This run uses the ASAP7 PDK with modified .lib files. The gates' delay, capacitance and power values were changed, so the results differ from those of the original ASAP7. The other PDK files (.lef, .gds, wire RC) are unchanged.

### config.mk
export PLATFORM = asap7
export DESIGN_NAME = sort_sequencer
export DESIGN_NICKNAME = d
export VERILOG_FILES = /design/src/rtl/sort_sequencer_pkg.sv /design/src/rtl/sort_sequencer_step_timer.sv /design/src/rtl/sort_sequencer.sv
export SDC_FILE = /design/constraint.sdc
export NUM_CORES = 1
export LEC_CHECK = 0
export BC_NLDM_LIB_FILES = /design/modified/asap7sc7p5t_AO_RVT_FF_nldm_211120.lib /design/modified/asap7sc7p5t_INVBUF_RVT_FF_nldm_220122.lib /design/modified/asap7sc7p5t_OA_RVT_FF_nldm_211120.lib /design/modified/asap7sc7p5t_SIMPLE_RVT_FF_nldm_211120.lib /design/modified/asap7sc7p5t_SEQ_RVT_FF_nldm_220123.lib
export BUFFER_PORTS_ARGS = -buffer_cell BUFx2_ASAP7_75t_R
export CORE_UTILIZATION = 55
export CORNER = BC
export DETAILED_ROUTE_END_ITERATION = 12
export PLACE_DENSITY = 0.81
export SKIP_LAST_GASP = 1
export SYNTH_ARGS = -nofsm -noshare
export SYNTH_HDL_FRONTEND = slang
export SYNTH_SLANG_ARGS = --single-unit
export TNS_END_PERCENT = 100
### constraint.sdc
# times in ps, capacitances in fF
create_clock -name clk -period 280 [get_ports clk]
set_clock_uncertainty 15 [all_clocks]
set_input_delay 56 -clock clk [delete_from_list [all_inputs] [get_ports clk]]
set_output_delay 56 -clock clk [all_outputs]
set_load 1 [all_outputs]
### src/rtl/sort_sequencer_pkg.sv
// Shared definitions for the sort sequencer: slot count, digit modulus and
// the sequencer FSM state encoding.
package sort_sequencer_pkg;

   localparam int unsigned N_SLOTS   = 4;
   localparam logic [3:0]  DIGIT_MOD = 4'd10;

   typedef enum logic [2:0] {
      IDLE,
      SORT_CMP,
      SORT_SWAP,
      PASS_END,
      DONE
   } state_t;

endpackage

### src/rtl/sort_sequencer_step_timer.sv
// Step pacing timer: emits a one-cycle step pulse every STEP_DIV enabled
// cycles. The count holds while en is low and restarts from zero on clr.
//   clk  : system clock
//   rst  : synchronous active-high reset
//   clr  : restart the count from zero
//   en   : count enable (busy and not paused)
//   step : one-cycle pulse on the last count of each period
module step_timer #(
   parameter int unsigned STEP_DIV = 25_000_000
) (
   input  logic clk,
   input  logic rst,
   input  logic clr,
   input  logic en,
   output logic step
);

   localparam int unsigned CW = $clog2(STEP_DIV);
   localparam logic [CW-1:0] LAST = CW'(STEP_DIV - 1);

   logic [CW-1:0] count;

   assign step = en && (count == LAST);

   always_ff @(posedge clk) begin
      if (rst || clr) begin
         count <= '0;
      end else if (en) begin
         count <= step ? '0 : count + 1'b1;
      end
   end

endmodule

### src/rtl/sort_sequencer.sv
// Visual bubble-sort sequencer for four decimal digit slots. Digits are
// loaded one at a time (raw values reduced mod 10), then sorted ascending
// one compare/swap step per timer period so the progress can be displayed.
//   clk, rst   : clock, synchronous active-high reset
//   load_req   : pulse, capture load_data into the next free slot
//   load_data  : raw 4-bit value
//   start      : pulse, begin a sort run (needs all slots filled)
//   pause      : level, freezes step pacing and all state
//   nums_flat  : slot k on bits [4k+3:4k], slot 0 leftmost
//   cmp_idx    : lower index of the pair being compared
//   swap_flag  : high while a swap step is shown
//   load_cnt   : number of filled slots
//   busy, done : run in progress / last run completed
//   swap_count : swaps made in the current or last run
module sort_sequencer
   import sort_sequencer_pkg::*;
#(
   parameter int unsigned STEP_DIV = 25_000_000,
   parameter int unsigned N        = N_SLOTS
) (
   input  logic           clk,
   input  logic           rst,
   input  logic           load_req,
   input  logic [3:0]     load_data,
   input  logic           start,
   input  logic           pause,
   output logic [4*N-1:0] nums_flat,
   output logic [1:0]     cmp_idx,
   output logic           swap_flag,
   output logic [2:0]     load_cnt,
   output logic           busy,
   output logic           done,
   output logic [2:0]     swap_count
);

   state_t     state, state_n;
   logic [3:0] slots   [N];
   logic [3:0] slots_n [N];
   logic [2:0] load_cnt_n;
   logic [1:0] j, j_n, j_p1;
   logic [1:0] pass, pass_n;
   logic       pass_swapped, pass_swapped_n;
   logic [2:0] swap_count_n;
   logic [3:0] digit;
   logic       step, timer_clr, timer_en;
   logic       load_ok, start_ok, last_j;

   assign digit = (load_data >= DIGIT_MOD) ? load_data - DIGIT_MOD : load_data;

   assign busy      = state inside {SORT_CMP, SORT_SWAP, PASS_END};
   assign done      = (state == DONE);
   assign swap_flag = (state == SORT_SWAP);
   assign cmp_idx   = j;
   assign timer_en  = busy && !pause;

   assign j_p1   = j + 2'd1;
   assign last_j = (j >= (2'd2 - pass));

   // A full buffer only accepts a load in DONE, where it begins a fresh set.
   assign load_ok  = load_req && ((load_cnt != 3'd4) ? (state == IDLE || state == DONE)
                                                      : (state == DONE));
   assign start_ok = start && !load_req && load_cnt == 3'd4
                     && (state == IDLE || state == DONE);

   step_timer #(
      .STEP_DIV(STEP_DIV)
   ) u_step_timer (
      .clk (clk),
      .rst (rst),
      .clr (timer_clr),
      .en  (timer_en),
      .step(step)
   );

   always_comb begin
      nums_flat = '0;
      for (int unsigned k = 0; k < N; k++) begin
         nums_flat[4*k +: 4] = slots[k];
      end
   end

   always_comb begin
      state_n        = state;
      slots_n        = slots;
      load_cnt_n     = load_cnt;
      j_n            = j;
      pass_n         = pass;
      pass_swapped_n = pass_swapped;
      swap_count_n   = swap_count;
      timer_clr      = 1'b0;
      case (state)
         IDLE, DONE: begin
            if (load_ok) begin
               if (load_cnt == 3'd4) begin
                  for (int unsigned k = 0; k < N; k++) begin
                     slots_n[k] = '0;
                  end
                  slots_n[0] = digit;
                  load_cnt_n = 3'd1;
                  state_n    = IDLE;
               end else begin
                  slots_n[load_cnt[1:0]] = digit;
                  load_cnt_n = load_cnt + 3'd1;
               end
            end else if (start_ok) begin
               state_n        = SORT_CMP;
               j_n            = '0;
               pass_n         = '0;
               pass_swapped_n = 1'b0;
               swap_count_n   = '0;
               timer_clr      = 1'b1;
            end
         end
         SORT_CMP: begin
            if (step) begin
               // The exchange is committed on entry to SORT_SWAP so the
               // swapped values are on display for the whole swap step.
               if (slots[j] > slots[j_p1]) begin
                  slots_n[j]     = slots[j_p1];
                  slots_n[j_p1]  = slots[j];
                  swap_count_n   = swap_count + 3'd1;
                  pass_swapped_n = 1'b1;
                  state_n        = SORT_SWAP;
               end else if (last_j) begin
                  state_n = PASS_END;
               end else begin
                  j_n = j_p1;
               end
            end
         end
         SORT_SWAP: begin
            if (step) begin
               if (last_j) begin
                  state_n = PASS_END;
               end else begin
                  j_n     = j_p1;
                  state_n = SORT_CMP;
               end
            end
         end
         PASS_END: begin
            if (!pause) begin
               if (!pass_swapped || pass == 2'd2) begin
                  state_n = DONE;
               end else begin
                  pass_n         = pass + 2'd1;
                  j_n            = '0;
                  pass_swapped_n = 1'b0;
                  state_n        = SORT_CMP;
               end
            end
         end
         default: state_n = IDLE;
      endcase
   end

   always_ff @(posedge clk) begin
      if (rst) begin
         state        <= IDLE;
         for (int unsigned k = 0; k < N; k++) begin
            slots[k] <= '0;
         end
         load_cnt     <= '0;
         j            <= '0;
         pass         <= '0;
         pass_swapped <= 1'b0;
         swap_count   <= '0;
      end else begin
         state        <= state_n;
         slots        <= slots_n;
         load_cnt     <= load_cnt_n;
         j            <= j_n;
         pass         <= pass_n;
         pass_swapped <= pass_swapped_n;
         swap_count   <= swap_count_n;
      end
   end

endmodule

### asap7_excerpts/config.mk
# Some lines of asap7/config.mk
# A value set with ?= is a default, which the design's own settings replace.
export DONT_USE_CELLS          = *x1p*_ASAP7* *xp*_ASAP7*
export DONT_USE_CELLS          += SDF* ICG*
export MIN_ROUTING_LAYER       ?= M2
export MIN_CLK_ROUTING_LAYER   ?= M4
export MAX_ROUTING_LAYER       ?= M7
### asap7_excerpts/tech.lef
# Some lines of asap7/lef/asap7_tech_1x_201209.lef
LAYER M2
  TYPE ROUTING ;
  DIRECTION HORIZONTAL ;
  WIDTH 0.018 ;
  PITCH 0.045 0.036 ;
END M2
LAYER M3
  TYPE ROUTING ;
  DIRECTION VERTICAL ;
  PITCH 0.036 ;
  WIDTH 0.018 ;
END M3
LAYER M4
  TYPE ROUTING ;
  DIRECTION HORIZONTAL ;
  PITCH 0.048 ;
  WIDTH 0.024 ;
END M4
LAYER M5
  TYPE ROUTING ;
  DIRECTION VERTICAL ;
  PITCH 0.048 ;
  WIDTH 0.024 ;
END M5
LAYER M6
  TYPE ROUTING ;
  DIRECTION HORIZONTAL ;
  PITCH 0.064 ;
  WIDTH 0.032 ;
END M6
LAYER M7
  TYPE ROUTING ;
  DIRECTION VERTICAL ;
  PITCH 0.064 ;
  WIDTH 0.032 ;
  TYPE ROUTING ;
  DIRECTION VERTICAL ;
END M7
# Some lines of asap7/lef/asap7sc7p5t_28_R_1x_220121a.lef
SITE asap7sc7p5t
  CLASS CORE ;
  SIZE 0.054 BY 0.270 ;
END asap7sc7p5t
### asap7_excerpts/setRC.tcl
# Some lines of asap7/setRC.tcl
# kohm/um and fF/um, for estimates until the routed wires are extracted.
set_layer_rc -layer M2 -resistance 4.62311E-02 -capacitance 1.84542E-01
set_layer_rc -layer M3 -resistance 3.63251E-02 -capacitance 1.53955E-01
set_layer_rc -layer M4 -resistance 2.03083E-02 -capacitance 1.89434E-01
set_layer_rc -layer M5 -resistance 1.93005E-02 -capacitance 1.71593E-01
set_layer_rc -layer M6 -resistance 1.18619E-02 -capacitance 1.76146E-01
set_layer_rc -layer M7 -resistance 1.25311E-02 -capacitance 1.47030E-01
set_wire_rc -signal -resistance 3.23151E-02 -capacitance 1.73323E-01
set_wire_rc -clock -resistance 5.13971E-02 -capacitance 1.44549E-01
### asap7_excerpts/modified/cells.lib
/* modified .lib: these are not the original PDK's values */
/* Excerpt of the modified library that the flow read. Cells: for some kinds of gate, the type with
   the most instances after synthesis of run 1. Some cells of the worst setup path after synthesis
   of run 1 are included. Delay tables are given for some arcs of that path, cut to the rows and
   columns near its slews and loads. Further tables are examples, with their first few index points
   only. Units and nominal conditions, the same in each file, are given once. Other cells,
   attributes and tables are omitted. */
/* /design/modified/asap7sc7p5t_AO_RVT_FF_nldm_211120.lib (modified) */
library (asap7sc7p5t_AO_RVT_FF_nldm_211120) {
  delay_model : table_lookup;
  capacitive_load_unit (1,ff);
  leakage_power_unit : "1pW";
  time_unit : "1ps";
  voltage_unit : "1V";
  nom_voltage : 0.77;
  lu_table_template (delay_template_7x7_x1) {
    variable_1 : input_net_transition;
    variable_2 : total_output_net_capacitance;
  }
  power_lut_template (power_template_7x7_x1) {
    variable_1 : input_transition_time;
    variable_2 : total_output_net_capacitance;
  }
  cell (AO21x1_ASAP7_75t_R) {
    area : 0.08748;
    leakage_power () {
      value : 54.13;
    }
    pin (Y) {
      direction : output;
      function : "(A1 * A2) + (B)";
      timing () {
        related_pin : "A1";
        timing_sense : positive_unate;
        timing_type : combinational;
        cell_rise (delay_template_7x7_x1) {
          index_1 ("5, 10");
          index_2 ("0.72, 1.44");
          values ( \
            "13.6591, 16.1789", \
            "14.6317, 17.1556" \
          );
        }
      }
      internal_power () {
        related_pin : "B";
        when : "(!A1 * !A2)";
        rise_power (power_template_7x7_x1) {
          index_1 ("5, 10, 20");
          index_2 ("0.72, 1.44, 2.88");
          values ( \
            "0.0685097, 0.0717327, 0.0745278", \
            "0.0652201, 0.0678722, 0.0707652", \
            "0.063294, 0.0656981, 0.0687533" \
          );
        }
      }
    }
    pin (A1) {
      direction : input;
      capacitance : 0.527007;
    }
    pin (A2) {
      direction : input;
      capacitance : 0.539047;
    }
    pin (B) {
      direction : input;
      capacitance : 0.539294;
    }
  }
}
/* /design/modified/asap7sc7p5t_INVBUF_RVT_FF_nldm_220122.lib (modified) */
library (asap7sc7p5t_INVBUF_RVT_FF_nldm_211120) {
  lu_table_template (delay_template_7x7_x1) {
    variable_1 : input_net_transition;
    variable_2 : total_output_net_capacitance;
  }
  cell (BUFx2_ASAP7_75t_R) {
    area : 0.0729;
    leakage_power () {
      value : 97.416;
    }
    pin (Y) {
      direction : output;
      function : "A";
      timing () {
        related_pin : "A";
        timing_sense : positive_unate;
        timing_type : combinational;
        cell_fall (delay_template_7x7_x1) {
          index_1 ("10, 20");
          index_2 ("2.88, 5.76");
          values ( \
            "17.0726, 20.821", \
            "20.1756, 23.9266" \
          );
        }
      }
    }
    pin (A) {
      direction : input;
      capacitance : 0.461634;
    }
  }
  cell (INVx1_ASAP7_75t_R) {
    area : 0.04374;
    leakage_power () {
      value : 17.9389;
    }
    pin (Y) {
      direction : output;
      function : "!A";
      timing () {
        related_pin : "A";
        timing_sense : negative_unate;
        timing_type : combinational;
        cell_rise (delay_template_7x7_x1) {
          index_1 ("5, 10, 20");
          index_2 ("0.72, 1.44, 2.88");
          values ( \
            "4.11845, 5.68443, 8.75088", \
            "5.29046, 7.01793, 10.0706", \
            "6.94907, 9.24368, 12.8594" \
          );
        }
      }
    }
    pin (A) {
      direction : input;
      capacitance : 0.711065;
    }
  }
}
/* /design/modified/asap7sc7p5t_OA_RVT_FF_nldm_211120.lib (modified) */
library (asap7sc7p5t_OA_RVT_FF_nldm_211120) {
  lu_table_template (delay_template_7x7_x1) {
    variable_1 : input_net_transition;
    variable_2 : total_output_net_capacitance;
  }
  cell (OA211x2_ASAP7_75t_R) {
    area : 0.11664;
    leakage_power () {
      value : 93.3895;
    }
    pin (Y) {
      direction : output;
      function : "(A1 * B * C) + (A2 * B * C)";
      timing () {
        related_pin : "A1";
        timing_sense : positive_unate;
        timing_type : combinational;
        cell_rise (delay_template_7x7_x1) {
          index_1 ("5, 10, 20");
          index_2 ("1.44, 2.88, 5.76");
          values ( \
            "21.4885, 24.6903, 29.9784", \
            "23.0644, 26.1599, 31.4735", \
            "26.0984, 29.2691, 34.5627" \
          );
        }
      }
    }
    pin (A1) {
      direction : input;
      capacitance : 0.643988;
    }
    pin (A2) {
      direction : input;
      capacitance : 0.678799;
    }
    pin (B) {
      direction : input;
      capacitance : 0.52005;
    }
    pin (C) {
      direction : input;
      capacitance : 0.532241;
    }
  }
}
/* /design/modified/asap7sc7p5t_SIMPLE_RVT_FF_nldm_211120.lib (modified) */
library (asap7sc7p5t_SIMPLE_RVT_FF_nldm_250407) {
  lu_table_template (delay_template_7x7) {
    variable_1 : input_net_transition;
    variable_2 : total_output_net_capacitance;
  }
  power_lut_template (power_template_7x7) {
    variable_1 : input_transition_time;
    variable_2 : total_output_net_capacitance;
  }
  cell (AND2x2_ASAP7_75t_R) {
    area : 0.08748;
    pin (Y) {
      direction : output;
      function : "(A * B)";
      timing () {
        related_pin : "B";
        timing_sense : positive_unate;
        timing_type : combinational;
        cell_rise (delay_template_7x7) {
          index_1 ("5, 10");
          index_2 ("1.44, 2.88");
          values ( \
            "10.3323, 12.1154", \
            "11.3653, 13.1406" \
          );
        }
      }
    }
    pin (A) {
      direction : input;
      capacitance : 0.503319;
    }
    pin (B) {
      direction : input;
      capacitance : 0.51354;
    }
  }
  cell (AND3x1_ASAP7_75t_R) {
    area : 0.08748;
    cell_leakage_power : 72.2202;
    leakage_power () {
      value : 72.2202;
    }
    pin (Y) {
      direction : output;
      function : "(A * B * C)";
    }
    pin (A) {
      direction : input;
      capacitance : 0.581457;
    }
    pin (B) {
      direction : input;
      capacitance : 0.545078;
    }
    pin (C) {
      direction : input;
      capacitance : 0.574421;
    }
  }
  cell (NAND2x1_ASAP7_75t_R) {
    area : 0.08748;
    cell_leakage_power : 54.0369;
    leakage_power () {
      value : 54.0369;
    }
    pin (Y) {
      direction : output;
      function : "(!A) + (!B)";
      timing () {
        related_pin : "A";
        timing_sense : negative_unate;
        timing_type : combinational;
        cell_rise (delay_template_7x7) {
          index_1 ("5, 10");
          index_2 ("0.72, 1.44");
          values ( \
            "4.73051, 5.95189", \
            "5.73033, 6.959" \
          );
        }
      }
      internal_power () {
        related_pin : "B";
        rise_power (power_template_7x7) {
          index_1 ("5, 10, 20");
          index_2 ("0.72, 1.44, 2.88");
          values ( \
            "0.220143, 0.240688, 0.259485", \
            "0.200784, 0.218608, 0.23934", \
            "0.193939, 0.204603, 0.218908" \
          );
        }
      }
    }
    pin (A) {
      direction : input;
      capacitance : 1.25162;
    }
    pin (B) {
      direction : input;
      capacitance : 1.25344;
    }
  }
  cell (NOR2x1_ASAP7_75t_R) {
    area : 0.08748;
    cell_leakage_power : 32.5698;
    leakage_power () {
      value : 32.5698;
    }
    pin (Y) {
      direction : output;
      function : "(!A * !B)";
      timing () {
        related_pin : "A";
        timing_sense : negative_unate;
        timing_type : combinational;
        cell_rise (delay_template_7x7) {
          index_1 ("5, 10, 20");
          index_2 ("0.72, 1.44, 2.88");
          values ( \
            "4.39324, 5.61638, 8.0087", \
            "5.18236, 6.44454, 8.84883", \
            "6.199, 7.70387, 10.3754" \
          );
        }
      }
    }
    pin (A) {
      direction : input;
      capacitance : 1.12212;
    }
    pin (B) {
      direction : input;
      capacitance : 1.13732;
    }
  }
  cell (OR3x1_ASAP7_75t_R) {
    area : 0.08748;
    cell_leakage_power : 64.0699;
    leakage_power () {
      value : 64.0699;
    }
    pin (Y) {
      direction : output;
      function : "(A) + (B) + (C)";
      timing () {
        related_pin : "C";
        timing_sense : positive_unate;
        timing_type : combinational;
        cell_fall (delay_template_7x7) {
          index_1 ("5, 10");
          index_2 ("0.72, 1.44, 2.88, 5.76");
          values ( \
            "20.933, 23.6541, 28.169, 35.9929", \
            "21.8705, 24.5905, 29.1042, 36.9339" \
          );
        }
      }
    }
    pin (A) {
      direction : input;
      capacitance : 0.634084;
    }
    pin (B) {
      direction : input;
      capacitance : 0.594791;
    }
    pin (C) {
      direction : input;
      capacitance : 0.62688;
    }
  }
  cell (OR4x1_ASAP7_75t_R) {
    area : 0.10206;
    pin (Y) {
      direction : output;
      function : "(A) + (B) + (C) + (D)";
      timing () {
        related_pin : "C";
        timing_sense : positive_unate;
        timing_type : combinational;
        cell_fall (delay_template_7x7) {
          index_1 ("5, 10, 20");
          index_2 ("1.44, 2.88");
          values ( \
            "29.567, 34.5537", \
            "30.4999, 35.4922", \
            "32.3691, 37.3617" \
          );
        }
      }
    }
    pin (A) {
      direction : input;
      capacitance : 0.637222;
    }
    pin (B) {
      direction : input;
      capacitance : 0.595236;
    }
    pin (C) {
      direction : input;
      capacitance : 0.593964;
    }
    pin (D) {
      direction : input;
      capacitance : 0.61153;
    }
  }
  cell (OR5x1_ASAP7_75t_R) {
    area : 0.11664;
    pin (Y) {
      direction : output;
      function : "(A) + (B) + (C) + (D) + (E)";
      timing () {
        related_pin : "C";
        timing_sense : positive_unate;
        timing_type : combinational;
        cell_fall (delay_template_7x7) {
          index_1 ("20, 40");
          index_2 ("0.72, 1.44, 2.88");
          values ( \
            "34.4225, 37.7886, 43.2468", \
            "37.8849, 41.3086, 46.806" \
          );
        }
      }
    }
    pin (A) {
      direction : input;
      capacitance : 0.55032;
    }
    pin (B) {
      direction : input;
      capacitance : 0.506804;
    }
    pin (C) {
      direction : input;
      capacitance : 0.50486;
    }
    pin (D) {
      direction : input;
      capacitance : 0.505254;
    }
    pin (E) {
      direction : input;
      capacitance : 0.5448;
    }
  }
  cell (XOR2x2_ASAP7_75t_R) {
    area : 0.16038;
    cell_leakage_power : 89.9004;
    leakage_power () {
      value : 89.9004;
    }
    pin (Y) {
      direction : output;
      function : "(A * !B) + (!A * B)";
      timing () {
        related_pin : "B";
        timing_sense : non_unate;
        timing_type : combinational;
        cell_rise (delay_template_7x7) {
          index_1 ("10, 20");
          index_2 ("1.44, 2.88");
          values ( \
            "17.5205, 19.3323", \
            "19.5631, 21.3732" \
          );
        }
      }
    }
    pin (A) {
      direction : input;
      capacitance : 1.04562;
    }
    pin (B) {
      direction : input;
      capacitance : 1.13583;
    }
  }
}
/* /design/modified/asap7sc7p5t_SEQ_RVT_FF_nldm_220123.lib (modified) */
library (asap7sc7p5t_SEQ_RVT_FF_nldm_220123) {
  lu_table_template (delay_template_7x7) {
    variable_1 : input_net_transition;
    variable_2 : total_output_net_capacitance;
  }
  power_lut_template (passive_power_template_7x1) {
    variable_1 : input_transition_time;
  }
  cell (DFFHQNx1_ASAP7_75t_R) {
    area : 0.2916;
    leakage_power () {
      value : 131.107;
    }
    pin (QN) {
      direction : output;
      function : "IQN";
      timing () {
        related_pin : "CLK";
        timing_sense : non_unate;
        timing_type : rising_edge;
        cell_rise (delay_template_7x7) {
          index_1 ("5, 10");
          index_2 ("0.72, 1.44");
          values ( \
            "26.3288, 28.9272", \
            "27.5557, 30.1231" \
          );
        }
      }
    }
    pin (CLK) {
      direction : input;
      capacitance : 0.469809;
      internal_power () {
        when : "(!D * !QN)";
        fall_power (passive_power_template_7x1) {
          index_1 ("5, 10");
          values ( \
            "0.445262, 0.441668" \
          );
        }
      }
    }
    pin (D) {
      direction : input;
      capacitance : 0.559215;
    }
    ff (IQN,IQNN) {
      clocked_on : "CLK";
      next_state : "!D";
    }
  }
}
# results with the modified .lib
---- Cells and area after synthesis of run 1, for the excerpt's cell types ----
cells by type
  library cell      count  area of all instances (um2)
  DFFHQNx1          55     16.038
  NAND2x1           42     3.674
  INVx1             42     1.837
  AO21x1            40     3.499
  AND3x1            37     3.237
  NOR2x1            33     2.887
  BUFx2             33     2.406
  OR3x1             23     2.012
  OA211x2           22     2.566
  AND2x2            19     1.662
  OR4x1             10     1.021
  XOR2x2            7      1.123
  OR5x1             4      0.467
  other types (23)  99     11.926
  all cells         466    54.354

---- Cell delays on the worst setup path before layout of run 1 ----
No wires, ideal clock.
start of the path
  kind .................................... input to register
  input arrival ........................... 56.0 ps
arc by arc
  library cell  pins  edge in and out  slew at the input (ps)  load capacitance (fF)  cell delay (ps)  arrival at the output (ps)
  OR3x1         C->Y  fall->fall       0.0                     2.57                   26.3             82.3
  OR4x2         D->Y  fall->fall       18.6                    4.08                   41.5             123.8
  OR5x1         D->Y  fall->fall       20.2                    3.00                   44.8             168.6
  OR5x1         C->Y  fall->fall       24.5                    0.46                   34.0             202.6
  BUFx2         A->Y  fall->fall       10.6                    5.41                   20.6             223.1
  OR4x1         C->Y  fall->fall       16.3                    1.66                   32.5             255.6
  XOR2x2        B->Y  fall->rise       15.7                    0.51                   17.5             273.1
  AND2x2        B->Y  rise->rise       4.4                     0.56                   9.1              282.2
at the end point
  arrival ................................. 282.2 ps
  data required time ...................... 253.4 ps
  slack ................................... -28.8 ps

# results with the modified .lib
==> results.cfg, run 1 <==
[run_status]
status = finished, final reports clean

[yosys]
synth_cell_type_count = 36
synth_fa_ha_area_share_pct = 0
mappedNetlistArea_um2 = 54.4
synth_largest_area_cell = DFFHQNx1
syn_area_per_cell_um2 = 0.117
yosys-top-cells-count = DFFHQNx1, INVx1, NAND2x1
syn_inst = 466
ys_seq_area_share_pct = 29.5
synth_compound_gate_area_share_pct = 26.9
synth-main-ff-cell = DFFHQNx1
synthArstFlopShare_pct = 0
ys_warn_count = 1
synth-seq-cells = 55
synth_comb_area_leader = simple AND/OR/NAND/NOR gates
synth_area_leaders = DFFHQNx1, NAND2x1, AO21x1, AND3x1, NOR2x1
synthXorXnorAreaFrac_pct = 2.66
synth_simple_gate_area_share_pct = 32.3
syn_nets = 475
synth_most_common_cell = DFFHQNx1
synth.top_cell.area_share_pct = 29.5

[clocking]
hold_buffers = 0
cts_resized = 0
cts_max_path_buffers = 2
cts_buffers = 5
cts.sinks = 55
cts_tree = done
htree_levels = 2
cts_setup_buffers = 0
clk_latency_ps = 45
cts-root-buf = BUFx2
cts.clk_slew.worst_paths_ps = 36

[drt]
vias = 4345
drt_first_iter_violations = 96
dr.pass1.iters = 4
vias_per_cell = 7.56
drc = 0
wl_m4_um = 128
wl_per_cell_um = 1.98
wl_m3_um = 555
top_layer = M5
drt_wl_total_um = 1140
wl_m2_um = 421
drtAntennaViolNets = 0

[timing]
fin_crit_ps = 271
relSlewSlack_pct = 71.3
finalHoldViolations = 0
worst_pin_slew_ps = 91.8
postLayoutSetupSlackWorst_ps = 8.71
min_period_over_period_pct = 96.9
max_freq_mhz = 3690
setup_violations = 0
drv_slew = 0
rsz0062_at_grt = no

[cells_and_area]
drive_gt1_share_pct = 31.2
fin_cells = 575
fin_util_pct = 62.2
antennaDiodeCount = 0
final_nets = 511
fillers = 532
syn_to_final_growth_pct = 9.90

[die]
coreArea_um2 = 96.1
io_pins = 36
rows = 36
die_width_um = 11.9
initial_core_util_pct = 56.6
die_h_um = 11.9
dieArea_um2 = 143

[critical_path]
r2r_slack_ps = 9
crit_path_end_kind = register
startpoint_type = register
worstSetupPathType = reg -> reg
cp.arrival_ps = 291
r2r_end = state[2]$_SDFFE_PP0P_
rr_startpoint = u_step_timer.count[19]$_SDFFE_PP0P_
worstPathMaxFanout = 5
required_ps = 299
rr_worst_depth = 8

[grt]
grt_max_degree = 24
grt_remaining_overflow = 0
first_global_vias = 4017
grt_usage_pct = 10.0
grt_first_pass_wirelength_um = 1830

[placement]
place_congestion = 0.571
dp_slack_ps = -17.3
dp.cells = 567
hpwl_um = 854
portBuffers = 35

[pwr]
power.switching_w = 0.000481
p_comb_share_pct = 61.7
netSwitchingFraction_pct = 50.7
vdd_ir_drop_max_v = 0.00488
powerDensity_nw_per_um2 = 15900
power.leakage_nw = 35.7
p_seq_share_pct = 25.2
clkPwrFrac_pct = 13.0
p_int_w = 0.000468

[hold_path]
hp-class = reg -> reg
holdPathStages = 2
hold_path_end = u_step_timer.count[20]$_SDFFE_PP0P_
hp-start = u_step_timer.count[20]$_SDFFE_PP0P_

[flow_run]
drv_cap = 0
[area by class of cell]
class / instances / area, um^2 / area share, %
timing repair buffer: 66 / 5.50 / 9.20
tap: 72 / 2.10 / 3.51
inverter: 42 / 1.84 / 3.08
clock buffer: 5 / 0.365 / 0.610
clock inverter: 3 / 0.262 / 0.439
sequential: 55 / 16.0 / 26.8
multi-input combinational: 332 / 33.6 / 56.3
[worst max-delay path by stage]
stage	end	cells after the start	slack (ps)	start
after floorplan	u_step_timer.count[21]$_SDFFE_PP0P_	8	-23	pause
after CTS	state[2]$_SDFFE_PP0P_	8	11	u_step_timer.count[19]$_SDFFE_PP0P_
after global placement	u_step_timer.count[19]$_SDFFE_PP0P_	9	-16	pause
after detailed placement	u_step_timer.count[19]$_SDFFE_PP0P_	9	-17	pause
after global routing	u_step_timer.count[19]$_SDFFE_PP0P_	8	5	u_step_timer.count[0]$_SDFFE_PP0P_
final	state[2]$_SDFFE_PP0P_	8	9	u_step_timer.count[19]$_SDFFE_PP0P_
[layout by cell type (no fill, tap or decap), types with 2 or more instances in the layout]
| cell type | n |
|---|---|
| AND2x2 | 19 |
| AND3x1 | 37 |
| AND4x1 | 11 |
| AO21x1 | 40 |
| AO221x1 | 3 |
| AO22x1 | 2 |
| AO32x1 | 15 |
| AOI211x1 | 6 |
| AOI21x1 | 7 |
| AOI221x1 | 2 |
| AOI22x1 | 2 |
| BUFx2 | 40 |
| BUFx3 | 27 |
| BUFx6f | 4 |
| DFFHQNx1 | 55 |
| INVx1 | 42 |
| NAND2x1 | 42 |
| NOR2x1 | 33 |
| OA211x2 | 22 |
| OA21x2 | 16 |
| OAI21x1 | 8 |
| OAI22x1 | 3 |
| OR2x2 | 11 |
| OR3x1 | 23 |
| OR4x1 | 10 |
| OR5x1 | 4 |
| XNOR2x2 | 2 |
| XOR2x2 | 7 |
[metal layers]
metal | up-vias | track usage, %
M5 | 0 | 2.56
M7 | - | 0
M4 | 34 | 3.08
M3 | 293 | 20.3
M1 | 1720 | -
M2 | 2298 | 22.9
M6 | 0 | 0
[critical path, stage by stage (launching register included)]
cell	delay, ps
DFFHQNx1	38
OR3x1	26
OR3x1	28
OR4x1	40
OA211x2	38
OR3x2	29
BUFx3	14
OR3x1	23
AOI21x1	9
[state kept, by name (all words and copies together) (netlist names)]
name                cells
pass_swapped            1
load_cnt                3
state                   3
swap_count              3
pass                    2
u_step_timer.count     25
nums_flat              16
cmp_idx                 2
[power groups by stage]
stage	registers (W)	logic [W]	clock network, W
after floorplan	0.000230	0.000493	0
after global placement	0.000246	0.000571	0
after detailed placement	0.000247	0.000578	0
after CTS	0.000239	0.000580	0.000124
after global routing	0.000242	0.000609	0.000133
final	0.000240	0.000586	0.000124
[kinds of logic after synthesis]
logic type,Yosys count
flops,55
xor+xnor,9
buf+inv,79
compound gates,129
simple gates,194
[metrics by stage]
| step | hold slack, ps | TNS [ps] | power [W] | instance area (um^2) |
|---|---|---|---|---|
| final | 19.4 | 0 | 0.000950 | 59.7 |
| after global routing | 20.8 | 0 | 0.000983 | 59.7 |
| after CTS | 19.7 | 0 | 0.000944 | 59.7 |
| after detailed placement | 18.5 | -200 | 0.000825 | 59.1 |
| after global placement | 18.1 | -176 | 0.000817 | 59.1 |
| after floorplan | 16.8 | -154 | 0.000723 | 54.4 |
No activity file was read; power rests on OpenSTA's default activity.
==> run 2: changes to the inputs <==
--- a/config.mk
+++ b/config.mk
@@ -10,7 +10,9 @@
 export CORE_UTILIZATION = 55
 export CORNER = BC
 export DETAILED_ROUTE_END_ITERATION = 12
+export GPL_TIMING_DRIVEN = 0
 export PLACE_DENSITY = 0.81
+export SETUP_SLACK_MARGIN = 20.0
 export SKIP_LAST_GASP = 1
 export SYNTH_ARGS = -nofsm -noshare
 export SYNTH_HDL_FRONTEND = slang
# results with the modified .lib
==> results.cfg, run 2 (synthesis gave the netlist of run 1 again) <==
[timing]
min_period_over_period_pct = 94.6
fin_crit_ps = 265
setup_violations = 0
max_freq_mhz = 3780
finalHoldViolations = 0
worst_pin_slew_ps = 47.7
drv_slew = 0
rsz0062_at_grt = yes
relSlewSlack_pct = 85.1
setup_tns_ps = 0

[critical_path]
slowest_delay_ps = 39
worstSetupPathType = reg -> reg
rr_startpoint = u_step_timer.count[0]$_SDFFE_PP0P_
crit_path_end_kind = register
crit_start = u_step_timer.count[0]$_SDFFE_PP0P_
path_cells = OR3x1 -> OR4x2 -> OR5x1 -> OR5x1 -> BUFx6f -> OR3x1 -> XOR2x2 -> AND2x2
crit_buf_inv = 1
required_ps = 305
cp.arrival_ps = 289
startpoint_type = register
worstPathMaxFanout = 7
crit_end = u_step_timer.count[21]$_SDFFE_PP0P_
rr_worst_depth = 8
r2r_end = u_step_timer.count[21]$_SDFFE_PP0P_
path_depth = 8
critical-path-top-delay-family = simple AND/OR/NAND/NOR gates
r2r_slack_ps = 15
crit_slowest_cell = OR5x1

[drt]
wl_m4_um = 182
wl_per_cell_um = 2.12
drt_first_iter_violations = 138
vias_per_cell = 7.81
vias = 4810
wl_m2_um = 442
wl_m3_um = 638
drc = 0
dr.pass1.iters = 5
drtAntennaViolNets = 0
drt_wl_total_um = 1310

[run_status]
status = finished, final reports clean

[grt]
grt_usage_pct = 11.0
grt_max_degree = 21
first_global_vias = 4234
grt_remaining_overflow = 0
grt_first_pass_wirelength_um = 2010

[pwr]
power.leakage_nw = 43.4
vdd_ir_drop_max_v = 0.00467
powerDensity_nw_per_um2 = 16200

[cells_and_area]
regMostFlops = u_step_timer.count
final_common_cell = BUFx2
drive_gt1_share_pct = 37.9
syn_to_final_growth_pct = 19.2
finalInstanceArea_um2 = 64.8
largest_reg_flops = 25
layout_common_cells = BUFx2, DFFHQNx1, INVx1
fillers = 496
fin_util_pct = 67.4
final_nets = 552
antennaDiodeCount = 0

[placement]
hpwl_um = 920
dpl_cell_area_um2 = 59.0
portBuffers = 34
place_congestion = 0.587

[clocking]
cts_max_path_buffers = 2
cts.clk_slew.worst_paths_ps = 40
cts_buffers = 5
cts.sinks = 55
cts_tree = done
clk_latency_ps = 46
cts-root-buf = BUFx2
htree_levels = 2

[die]
rows = 36
die_width_um = 11.9
dieArea_um2 = 143
coreArea_um2 = 96.1
die_h_um = 11.9
initial_core_util_pct = 56.6
io_pins = 36

[flow_run]
drv_cap = 0

[hold_path]
hp-class = in -> reg
run 2: cell types whose count changed in the layout (fill, tap and decap cells not counted), moves of 2 or more:
cell     delta
BUFx2      +25
BUFx6f     +12
BUFx4f      +2
NOR2x2      +3
NAND2x1     -2
NAND2x2     +2
NOR2x1      -3
run 2: report_power, final:
| part | leakage (nW) | switching (W) | internal [W] |
|---|---|---|---|
| combinational | 35.1 | 0.000405 | 0.000284 |
| sequential | 7.87 | 0.0000152 | 0.000210 |
| clock | 0.395 | 0.000107 | 0.0000294 |
| total | 43.4 | 0.000527 | 0.000523 |
run 2: worst min path at each step:
stage / cells past startpoint / from / slack [ps] / end
2_1_floorplan: 2 / u_step_timer.count[20]$_SDFFE_PP0P_ / 17 / u_step_timer.count[20]$_SDFFE_PP0P_
3_3_place_gp: 2 / u_step_timer.count[20]$_SDFFE_PP0P_ / 18 / u_step_timer.count[20]$_SDFFE_PP0P_
3_5_place_dp: 2 / u_step_timer.count[20]$_SDFFE_PP0P_ / 18 / u_step_timer.count[20]$_SDFFE_PP0P_
4_1_cts: 3 / pause / 13 / u_step_timer.count[0]$_SDFFE_PP0P_
5_1_grt: 3 / pause / 12 / u_step_timer.count[0]$_SDFFE_PP0P_
6_report: 3 / pause / 13 / u_step_timer.count[0]$_SDFFE_PP0P_
run 2: cell type report:
type	instances	area, um^2	area share, %
multi-input cells	332	34.0	52.5
clock inverters	3	0.758	1.17
inverters	42	1.85	2.86
repair buffers	70	6.02	9.30
flip-flops and latches	55	16.0	24.8
well taps	72	2.10	3.24
clock buffers	5	0.365	0.563
plain buffers	37	3.63	5.60
run 2: worst register-to-register path, stage by stage (launching register included):
cell and delay, ps:
DFFHQNx1 35, OR3x1 24, OR4x2 36, OR5x1 40, OR5x1 36, BUFx6f 16, OR3x1 30, XOR2x2 19
AND2x2 9
run 2: metal layers:
layer	track usage, %	part of all wire [%]
M7	0	0
M6	0	0.077
M5	2.20	3.1
M4	2.85	14
M3	22.9	49
M2	25.4	34
run 2: timing repair:
| item | 4_1_cts | 5_1_grt |
|---|---|---|
| hold buffers | 0 | 0 |
| setup buffers | 18 | 15 |
| setup endpoints to repair | 35 | 30 |
| pin swaps | 15 | 16 |
| gates resized for setup | 29 | 11 |
| cloned | 2 | 1 |
run 2: stage by stage:
step | hold WS, ps | total power (W) | setup slack, ps | std cells
floorplan | 16.8 | 0.000723 | -23.0 | 466
finish | 12.8 | 0.00105 | 15.2 | 616
CTS | 13.0 | 0.00101 | 14.3 | 600
global placement | 17.7 | 0.000811 | -49.3 | 572
global route | 11.7 | 0.00108 | 12.5 | 616
detailed placement | 17.8 | 0.000819 | -50.7 | 572
==> run 3: changes to the inputs <==
--- a/config.mk
+++ b/config.mk
@@ -7,8 +7,10 @@
 export LEC_CHECK = 0
 export BC_NLDM_LIB_FILES = /design/modified/asap7sc7p5t_AO_RVT_FF_nldm_211120.lib /design/modified/asap7sc7p5t_INVBUF_RVT_FF_nldm_220122.lib /design/modified/asap7sc7p5t_OA_RVT_FF_nldm_211120.lib /design/modified/asap7sc7p5t_SIMPLE_RVT_FF_nldm_211120.lib /design/modified/asap7sc7p5t_SEQ_RVT_FF_nldm_220123.lib
 export BUFFER_PORTS_ARGS = -buffer_cell BUFx2_ASAP7_75t_R
+export CORE_ASPECT_RATIO = 0.6
 export CORE_UTILIZATION = 55
 export CORNER = BC
+export CTS_CLUSTER_DIAMETER = 25
 export DETAILED_ROUTE_END_ITERATION = 12
 export GPL_TIMING_DRIVEN = 0
 export PLACE_DENSITY = 0.81
# results with the modified .lib
==> results.cfg, run 3 (synthesis gave the netlist of run 1 again) <==
[grt]
use_m3_pct = 17.3
first_global_vias = 4020
grt_max_degree = 20
grt_remaining_overflow = 0
grtUsagem4_pct = 5.01
busiest_layer = M2
grt_usage_pct = 10.7
grt_use_m2_pct = 28.4
grt_first_pass_wirelength_um = 2000

[clocking]
cts_tree = done
cts.clk_slew.worst_paths_ps = 25
cts.sinks = 55
cts-root-buf = BUFx4
clk_latency_ps = 46
cts_max_path_buffers = 2
cts_buffers = 5
htree_levels = 2

[cells_and_area]
antennaDiodeCount = 0
fin_util_pct = 65.7
final_nets = 546
final_common_cell = BUFx2
finalInstanceArea_um2 = 63.6
syn_to_final_growth_pct = 16.9
largest_reg_flops = 25
regMostFlops = u_step_timer.count
drive_gt1_share_pct = 36.6
layout_common_cells = BUFx2, DFFHQNx1, NAND2x1

[pwr]
clkPwrFrac_pct = 16.7
power.switching_w = 0.000511
p_seq_share_pct = 21.0
vdd_ir_drop_max_v = 0.00629
netSwitchingFraction_pct = 47.9
p_int_w = 0.000555
powerDensity_nw_per_um2 = 16800
p_comb_share_pct = 62.4
p_total_w = 0.00107
power.leakage_nw = 42.4

[critical_path]
worstSetupPathType = reg -> reg
critical-path-top-delay-family = simple AND/OR/NAND/NOR gates
startpoint_type = register
worstPathMaxFanout = 5
required_ps = 309
crit_buf_inv = 1
crit_path_end_kind = register
cp.arrival_ps = 295
slowest_delay_ps = 35
path_cells = OR3x1 -> OR4x2 -> OR4x1 -> BUFx6f -> OA211x2 -> OR3x2 -> OR3x1 -> OA211x2
crit_slowest_cell = OR4x2

[timing]
worst_pin_slew_ps = 49.0
max_freq_mhz = 3760
finalHoldViolations = 0
setup_tns_ps = 0
rsz0062_at_grt = yes
relSlewSlack_pct = 84.7
fin_crit_ps = 266
min_period_over_period_pct = 95.0
postLayoutSetupSlackWorst_ps = 13.9
setup_violations = 0
drv_slew = 0

[flow_run]
drv_cap = 0

[run_status]
status = finished, final reports clean

[die]
rows = 28
die_width_um = 14.8
dieArea_um2 = 144
initial_core_util_pct = 56.2
io_pins = 36
die_h_um = 9.70
coreArea_um2 = 96.8

[drt]
drt_first_iter_violations = 106
vias = 4819
dr.pass1.iters = 4
drc = 0
vias_per_cell = 8.11
wl_per_cell_um = 2.24
drtAntennaViolNets = 0
drt_wl_total_um = 1330

[placement]
place_congestion = 0.658
hpwl_um = 972
dp_slack_ps = -52.0
dpl_cell_area_um2 = 58.5
portBuffers = 34

[hold_path]
hp-class = in -> reg
run 3: layer usage:
metal	up-vias	wire, um
M1	1790	-
M6	0	1
M4	60	265
M5	6	25
M7	-	0
M2	2467	497
M3	496	538
run 3: through the flow:
stage               instances  hold slack (ps)
floorplan                 466             16.8
global placement          556             17.8
detailed placement        556             18.7
CTS                       578             15.5
global route              594             14.1
finish                    594             16.6
run 3: final cells by class:
class | count | area (um^2)
plain buffers | 37 | 3.57
clock buffers | 6 | 0.948
clock inverters | 2 | 0.423
fillers | 479 | 33.2
inverters | 42 | 1.85
multi-input cells | 332 | 33.8
flip-flops and latches | 55 | 16.0
well taps | 56 | 1.63
repair buffers | 64 | 5.25
run 3: path summary, 6_finish.rpt:
check	start	to	slack [ps]	cells past startpoint
min reg2reg	u_step_timer.count[20]$_SDFFE_PP0P_	u_step_timer.count[20]$_SDFFE_PP0P_	19	2
max reg2reg	u_step_timer.count[1]$_SDFFE_PP0P_	state[1]$_SDFFE_PP0P_	14	8
min	pause	u_step_timer.count[0]$_SDFFE_PP0P_	17	3
max	u_step_timer.count[1]$_SDFFE_PP0P_	state[1]$_SDFFE_PP0P_	14	8
run 3: power groups by stage:
| stage | logic [W] | clock network (W) | registers, W |
|---|---|---|---|
| finish | 0.000665 | 0.000178 | 0.000224 |
| global route | 0.000686 | 0.000187 | 0.000225 |
| CTS | 0.000621 | 0.000179 | 0.000223 |
| detailed placement | 0.000583 | 0 | 0.000232 |
| global placement | 0.000581 | 0 | 0.000231 |
| floorplan | 0.000494 | 0 | 0.000230 |
run 3: what timing repair did:
action / CTS / global route
setup buffers: 14 / 14
hold buffers: 0 / 0
endpoints found under the setup margin: 34 / 22
resized for setup: 20 / 12
gates cloned: 0 / 2
pin swaps: 12 / 16
run 3: worst register-to-register path, stage by stage (launching register included):
cell      delay, ps
DFFHQNx1         32
OR3x1            26
OR4x2            35
OR4x1            28
BUFx6f           14
OA211x2          31
OR3x2            31
OR3x1            22
OA211x2          30
